### config.mk
export PLATFORM = asap7
export DESIGN_NAME = eth_strip_512
export DESIGN_NICKNAME = d
export VERILOG_FILES = /design/src/rtl/pkt_parser_pkg.sv /design/src/rtl/eth_strip_512.sv
export SDC_FILE = /design/constraint.sdc
export NUM_CORES = 1
export LEC_CHECK = 0
export ABC_AREA = 1
export BUFFER_PORTS_ARGS = -buffer_cell BUFx2_ASAP7_75t_R
export CELL_PAD_IN_SITES_DETAIL_PLACEMENT = 1
export CELL_PAD_IN_SITES_GLOBAL_PLACEMENT = 1
export CORE_AREA = 2.5 2.5 34.3 34.5
export CORNER = TC
export DETAILED_ROUTE_END_ITERATION = 16
export DIE_AREA = 0 0 36.8 37
export PLACE_DENSITY_LB_ADDON = 0.1
export REMOVE_ABC_BUFFERS = 1
export SLEW_MARGIN = 10
export SYNTH_ARGS = -nofsm -noshare
export SYNTH_HDL_FRONTEND = slang
export SYNTH_SLANG_ARGS = --single-unit
### constraint.sdc
# times in ps, capacitances in fF
create_clock -name clk -period 940 [get_ports clk]
set_input_delay 188 -clock clk [delete_from_list [all_inputs] [get_ports clk]]
set_output_delay 188 -clock clk [all_outputs]
set_load 3 [all_outputs]
### src/rtl/pkt_parser_pkg.sv
// Shared definitions for the packet-parser front end: header sizes,
// the strip FSM state type and the byte realignment helper.
package pkt_parser_pkg;

  localparam int          ETH_HDR_BYTES  = 14;
  localparam logic [15:0] ETHERTYPE_IPV4 = 16'h0800;
  localparam int          BYTES_PER_BEAT = 64;

  typedef enum logic [1:0] {
    IDLE,
    STREAM,
    FLUSH,
    DROP
  } eth_strip_state_t;

  // Builds one output beat from the tail of the held beat and the head of
  // the next beat. The result is hold bytes 14..63 followed by data
  // bytes 0..13, with byte 0 sitting in the top bits.
  function automatic logic [511:0] realign(input logic [511:0] hold,
                                           input logic [511:0] data);
    return {hold[(BYTES_PER_BEAT-ETH_HDR_BYTES)*8-1:0],
            data[511 -: ETH_HDR_BYTES*8]};
  endfunction

endpackage

### src/rtl/eth_strip_512.sv
// Ethernet header strip and steer stage. It drops non-IPv4 frames and runt
// frames, removes the 14-byte MAC header, realigns the payload so the IPv4
// header starts on byte 0, and picks the destination parser port round-robin
// for each packet it forwards.
module eth_strip_512
  import pkt_parser_pkg::*;
#(
  parameter int DATA_WIDTH = 512,
  parameter int NOC_RADIX  = 16,
  parameter int NUM_VC     = 2,
  parameter int VC_ID      = 0,
  parameter int NUM_DST    = 4,
  parameter logic [$clog2(NOC_RADIX)-1:0] DEST [NUM_DST] = '{4'd4, 4'd5, 4'd6, 4'd7}
) (
  input  logic                          clk,
  input  logic                          reset,
  input  logic [DATA_WIDTH-1:0]         in_data,
  input  logic                          in_valid,
  output logic                          in_ready,
  input  logic                          in_sop,
  input  logic                          in_eop,
  input  logic [5:0]                    in_empty,
  output logic [DATA_WIDTH-1:0]         out_data,
  output logic                          out_valid,
  input  logic                          out_ready,
  output logic                          out_sop,
  output logic                          out_eop,
  output logic [5:0]                    out_empty,
  output logic [$clog2(NUM_VC)-1:0]     o_vc_id,
  output logic [$clog2(NOC_RADIX)-1:0]  o_noc_dst,
  output logic [15:0]                   o_drop_cnt
);

  localparam int         VC_W     = $clog2(NUM_VC);
  localparam int         PTR_W    = (NUM_DST > 1) ? $clog2(NUM_DST) : 1;
  localparam logic [PTR_W-1:0] PTR_LAST = PTR_W'(NUM_DST - 1);
  // Input empties at or above this leave a tail that fits in the current
  // output beat, so no extra flush cycle is needed.
  localparam logic [5:0] TAIL_FIT = 6'(BYTES_PER_BEAT - ETH_HDR_BYTES);

  eth_strip_state_t        state_q, state_d;
  logic [DATA_WIDTH-1:0]   hold_q, hold_d;
  logic [PTR_W-1:0]        ptr_q, ptr_d;
  logic [15:0]             dropCnt_q, dropCnt_d;
  logic [5:0]              lastEmpty_q, lastEmpty_d;
  logic                    sopPend_q, sopPend_d;
  logic                    advancePtr;
  logic                    countDrop;
  logic [15:0]             etherType;
  logic                    isRunt;

  assign etherType = in_data[DATA_WIDTH-1-(ETH_HDR_BYTES-2)*8 -: 16];
  assign isRunt    = in_eop && (in_empty >= TAIL_FIT);

  assign o_vc_id    = VC_W'(VC_ID);
  assign o_noc_dst  = DEST[ptr_q];
  assign o_drop_cnt = dropCnt_q;

  // Next-state and output decode for the strip FSM; outputs are combinational
  // from the held beat and the current input beat.
  always_comb begin
    state_d     = state_q;
    hold_d      = hold_q;
    lastEmpty_d = lastEmpty_q;
    sopPend_d   = sopPend_q;
    advancePtr  = 1'b0;
    countDrop   = 1'b0;
    in_ready    = 1'b0;
    out_valid   = 1'b0;
    out_data    = realign(hold_q, in_data);
    out_sop     = 1'b0;
    out_eop     = 1'b0;
    out_empty   = 6'd0;

    case (state_q)
      IDLE: begin
        in_ready = 1'b1;
        if (in_valid && in_sop) begin
          if ((etherType != ETHERTYPE_IPV4) || isRunt) begin
            countDrop = 1'b1;
            if (!in_eop) begin
              state_d = DROP;
            end
          end else begin
            hold_d      = in_data;
            sopPend_d   = 1'b1;
            lastEmpty_d = in_empty;
            state_d     = in_eop ? FLUSH : STREAM;
          end
        end
      end

      STREAM: begin
        out_valid = in_valid;
        in_ready  = out_ready;
        out_sop   = sopPend_q;
        if (in_eop && (in_empty >= TAIL_FIT)) begin
          out_eop   = 1'b1;
          out_empty = in_empty - TAIL_FIT;
        end
        if (in_valid && out_ready) begin
          hold_d    = in_data;
          sopPend_d = 1'b0;
          if (in_eop) begin
            if (in_empty >= TAIL_FIT) begin
              state_d    = IDLE;
              advancePtr = 1'b1;
            end else begin
              lastEmpty_d = in_empty;
              state_d     = FLUSH;
            end
          end
        end
      end

      FLUSH: begin
        out_valid = 1'b1;
        out_data  = realign(hold_q, '0);
        out_sop   = sopPend_q;
        out_eop   = 1'b1;
        out_empty = 6'(ETH_HDR_BYTES) + lastEmpty_q;
        if (out_ready) begin
          sopPend_d  = 1'b0;
          advancePtr = 1'b1;
          state_d    = IDLE;
        end
      end

      DROP: begin
        in_ready = 1'b1;
        if (in_valid && in_eop) begin
          state_d = IDLE;
        end
      end

      default: begin
        state_d = IDLE;
      end
    endcase
  end

  // Round-robin destination pointer and saturating drop counter updates.
  always_comb begin
    ptr_d     = ptr_q;
    dropCnt_d = dropCnt_q;
    if (advancePtr) begin
      ptr_d = (ptr_q == PTR_LAST) ? '0 : ptr_q + 1'b1;
    end
    if (countDrop && (dropCnt_q != 16'hFFFF)) begin
      dropCnt_d = dropCnt_q + 16'd1;
    end
  end

  // State registers; reset discards any partial packet and restarts at port 0.
  always_ff @(posedge clk or negedge reset) begin
    if (!reset) begin
      state_q     <= IDLE;
      hold_q      <= '0;
      ptr_q       <= '0;
      dropCnt_q   <= 16'd0;
      lastEmpty_q <= 6'd0;
      sopPend_q   <= 1'b0;
    end else begin
      state_q     <= state_d;
      hold_q      <= hold_d;
      ptr_q       <= ptr_d;
      dropCnt_q   <= dropCnt_d;
      lastEmpty_q <= lastEmpty_d;
      sopPend_q   <= sopPend_d;
    end
  end

endmodule

# Word level (Yosys, flattened, before mapping)
# Cells that the tools add are included.
totals:
  wordCells: 87
  register_bits: 427
  in_bits: 524
  out_inout_bits: 543
classes:
  reduce_logical: 15
  addsub: 4
  n_eq_ne: 14
  n_mux: 45
  n_bitwise: 1
  magnitude_cmp: 2
ops:
  columns: ["operator", "count"]
  rows:
  - ["2-to-1 mux 400 bit", 3]
  - ["case mux 400 bit (2 select lines)", 1]
  - ["2-to-1 mux 112 bit", 1]
  - ["2-to-1 mux 6 bit", 6]
  - ["case mux 6 bit (2 select lines)", 2]
  - ["2-to-1 mux 2 bit", 10]
  - ["adder 16 x 1 -> 16 bit, second input constant", 1]
  - ["!= test 16 x 12 -> 1 bit, second input constant", 1]
  - ["!= test 16 bit, second input constant", 1]
  - ["!= test 2 bit, second input constant", 7]
  - ["2-to-1 mux 1 bit", 13]
  - ["AND reduction 6 bit", 2]
  - ["binary-select mux 4 bit (select 2 bit)", 1]
  - ["2-to-1 mux 4 bit", 2]
  - ["case mux 1 bit (2 select lines)", 4]
  - ["case mux 2 bit (4 select lines)", 1]
  - ["adder 4 x 6 -> 6 bit, first input constant", 1]
  - ["== test 2 bit, second input constant", 3]
  - [">= comparator 6 bit, second input constant", 1]
  - ["subtractor 6 bit, second input constant", 1]
  - ["logical AND 1 bit", 5]
  - ["AND reduction 5 bit", 1]
  - ["AND reduction 4 bit", 1]
  - ["OR reduction 2 bit", 2]
  - ["other kinds (10)", 10]

# Longest topological paths before layout
logic_depth:
  word_depth: 7
  mapped_depth: 11
  ltp_nobuf: 9

# Worst setup path after synthesis
# Ideal clock, no wire load.
synth_timing:
  path_type: "in2out"
  start: "input in_empty[3]"
  end: "output out_empty[2]"
  path_buffers: 0
  cell_stages: 6
  setup_slack_ps: 447.0
  required_time_ps: 752.0
  arrival_ps: 305.0
  cell_sequence: "INVx1 -> AOI21x1 -> AND2x2 -> NAND2x1 -> INVx1 -> AO21x1"
synth_via:
  elab_chain_cells: 4
synth_rtl:
  columns: ["element", "line", "rtl"]
  rows:
  - ["from (decl)", "eth_strip_512.sv:22", "input logic [5:0] in_empty,"]
  - [">= comparator 6 bit", "eth_strip_512.sv:97", "if (in_eop && (in_empty >= TAIL_FIT)) begin"]
  - ["logical AND 1 bit", "eth_strip_512.sv:97", null]
  - ["2-to-1 mux 6 bit", "eth_strip_512.sv:97", null]
  - ["case mux 6 bit (2 select lines)", "eth_strip_512.sv:75", "case (state_q)"]
  - ["to (decl)", "eth_strip_512.sv:28", "output logic [5:0] out_empty,"]
# Every way passes these cells.

# Final worst setup path
layout_timing:
  start: "register state_q[0]"
  end: "output out_data[99]"
layout_via:
  elab_chain_cells: 2
layout_rtl:
  columns: ["element", "line", "rtl"]
  rows:
  - ["from (decl)", "eth_strip_512.sv:41", "eth_strip_state_t state_q, state_d;"]
  - ["from (signal assigned)", "eth_strip_512.sv:164", "state_q <= state_d;"]
  - ["== test 2 bit", "eth_strip_512.sv:75", null]
  - ["2-to-1 mux 112 bit", "eth_strip_512.sv:75", null]
  - ["to (decl)", "eth_strip_512.sv:23", "output logic [DATA_WIDTH-1:0] out_data,"]
# Every way passes these cells.

==> run metrics <==
Vias=26.01k; I/O Buffers=1063; cts hold-fix bufs=0; GRT M4 Usage=9.973%; Leak=304.2 nW; M3 wire length=5381 um; Final setup viols=0; #FFs+latches synth=427; Fillers=6427; PostCTS Resize Cnt=0; Hold/Removal Path Class=flop to flop; nets=4037; most common cell after layout, fill and taps aside=BUFx2; Final Max Tran Viols=0; slowest library cell on the worst path=DFFASRHQNx1; post-synthesis cell area=340.6 um2; Crit. path cell count=6; crit-path cells=INVx1 -> NOR2x1 -> INVx2 -> BUFx6f -> AND2x2 -> BUFx2; Iter 0 DRT Violations=449; Die Y=37 um; core area=1003 um2; Yosys cell types=32; Top delay family on crit path=buffers and inverters; GR Overflow Total=0; biggest area consumer among synthesized cells=DFFASRHQNx1; Die W=36.80 um; max incr delay on CP=79 ps; wire length on M2=4049 um; Worst-Skew Late Latency=98 ps; Least-Margin Pin Slew=259.5 ps; M2 usage=20.20%; # IOs=1067; TritonRoute pass-1 iters=4; Detail Route Antenna Nets=0; Sink Count=427; outcome=complete, no violations; TritonCTS buffer count=26; skew final=8.421 ps; FP Rows=117; CP bufs+invs=4; Final min period=703.5 ps; Final Hold Viols=0; drt via density=6.799; Antenna Cells=0; Post-CTS Setup Bufs=0; layout cell share with drive strength beyond 1=36.97%; Synth Flop Type=DFFASRHQNx1; Critical Setup Path Class=flop to output port; post-synth top area share=47.53%; all-layer global routing usage=11.62%; grt peak-use layer=M2; Yosys warning total=1; most frequent cells in the layout=BUFx2, OAI21x1, INVx1, TIEHIx1, DFFASRHQNx1; largest cells by area after synthesis=DFFASRHQNx1, NAND3x1, OAI21x1; number of global-route vias before repair=24.95k; initial core utilization=33.96%; RSZ-0062 raised after global routing=false; Slew HR=18.90%; clock tree from TritonCTS=done; Placer Congestion=0.6081; Hold WS=55.39 ps; Storage cell area=161.9 um2; Reg2Reg Setup Slack=361 ps; worst endpoint required time=752 ps; Mapped Cells=2108; Max Cap Viol=0; crit path launch type=flop; die footprint=1362 um2; fraction of registers with async set/reset=100.0%; Worst-path clk slew=17 ps; post-synthesis sequential area ratio=47.53%; grt M3 use=19.46%; drt total wl=13820 um; area occupied by multi-input gates=139.3 um2; cells on worst reg2reg path=8; syn_area_per_cell=0.1616 um2; Final Cell Area=443.2 um2; first-pass GRT wire length=18640 um; Worst Path Max Fanout=76; capturing element type of the critical path=output port; Post-DP Area=429.8 um2; crit path DAT=515 ps; H-tree depth=1; M4 Wirelength=2472 um; Tcrit/Tclk final=74.84%; DRC viols=0; PwrDens=6672 nW/um2; Post-DP HPWL=11380 um; Worst IR Drop VDD=2.610 mV; CTS max path bufs=3; largest net degree at the start of global routing=148; root buf cell=BUFx8; Avg WL per Cell=3.611 um; Area growth, synth to finish=30.12%; Hold Path Cell Cnt=1; Achievable Freq=1.422 GHz
-- metrics by stage --
step	TNS [ps]	total power, mW	utilization [%]	cells	setup slack [ps]
after floorplan	-614055	2.391	-	2384	-1907
after global placement	0	2.529	42.85	3772	341.6
after detailed placement	0	2.548	42.85	3772	335.8
after CTS	0	2.976	43.92	3820	246.7
after global routing	0	3.081	44.18	3826	209.3
final	0	2.957	44.18	3826	236.5
-- synthesized netlist by cell type, types with 3 or more instances --
master	count
AND3x1	4
BUFx12f	44
NAND2x1	28
NAND3x1	405
OA21x2	5
DFFASRHQNx1	427
INVx2	3
XOR2x2	15
NAND2x2	3
AND2x2	118
BUFx3	11
NOR2x1	24
NOR2x2	6
AO21x1	8
OR3x1	3
BUFx2	95
OAI21x1	448
INVx1	442
-- where the power goes --
group	switching, mW	total [mW]	internal, mW
logic	1.09	1.62	0.531
clock network	0.204	0.431	0.227
registers	0.158	0.904	0.746
-- flip-flops by register name, indices dropped and copies added (netlist names) --
signal / count
hold_q: 400
sopPend_q: 1
lastEmpty_q: 6
state_q: 2
o_drop_cnt: 16
ptr_q: 2
-- cells by family after synthesis --
group	Yosys count	share of synthesized area [%]
XOR/XNOR	17	0.8005
buffers and inverters	599	11.56
flip-flops	427	47.53
AND/OR/NAND/NOR	597	24.21
AO/OA/AOI/OAI	466	15.88
other	2	0.02568
-- area by class of cell --
class	instances	share of cell area [%]
Sequential cell	427	36.52
Multi-Input combinational cell	1080	31.42
Timing Repair Buffer	1101	18.98
Inverter	447	4.461
Tie cell	430	4.244
Clock buffer	39	2.270
Tap cell	293	1.928
Clock inverter	9	0.1678
-- routing by layer --
layer | vias to the layer above | part of all wire (%)
M5 | 10 | 14
M7 | - | 0
M2 | 14440 | 29
M3 | 1820 | 39
M6 | 0 | 0.022
M1 | 9012 | -
M4 | 737 | 18
-- final timing paths --
path	from	end
setup / recovery	state_q[0]	out_data[99]
hold / removal	o_drop_cnt[15]	o_drop_cnt[15]
setup reg to reg	state_q[0]	hold_q[98]
hold reg to reg	o_drop_cnt[15]	o_drop_cnt[15]
max in group asynchronous	reset	hold_q[56]
min in group asynchronous	reset	hold_q[81]
No activity file was read; power rests on OpenSTA's default activity.
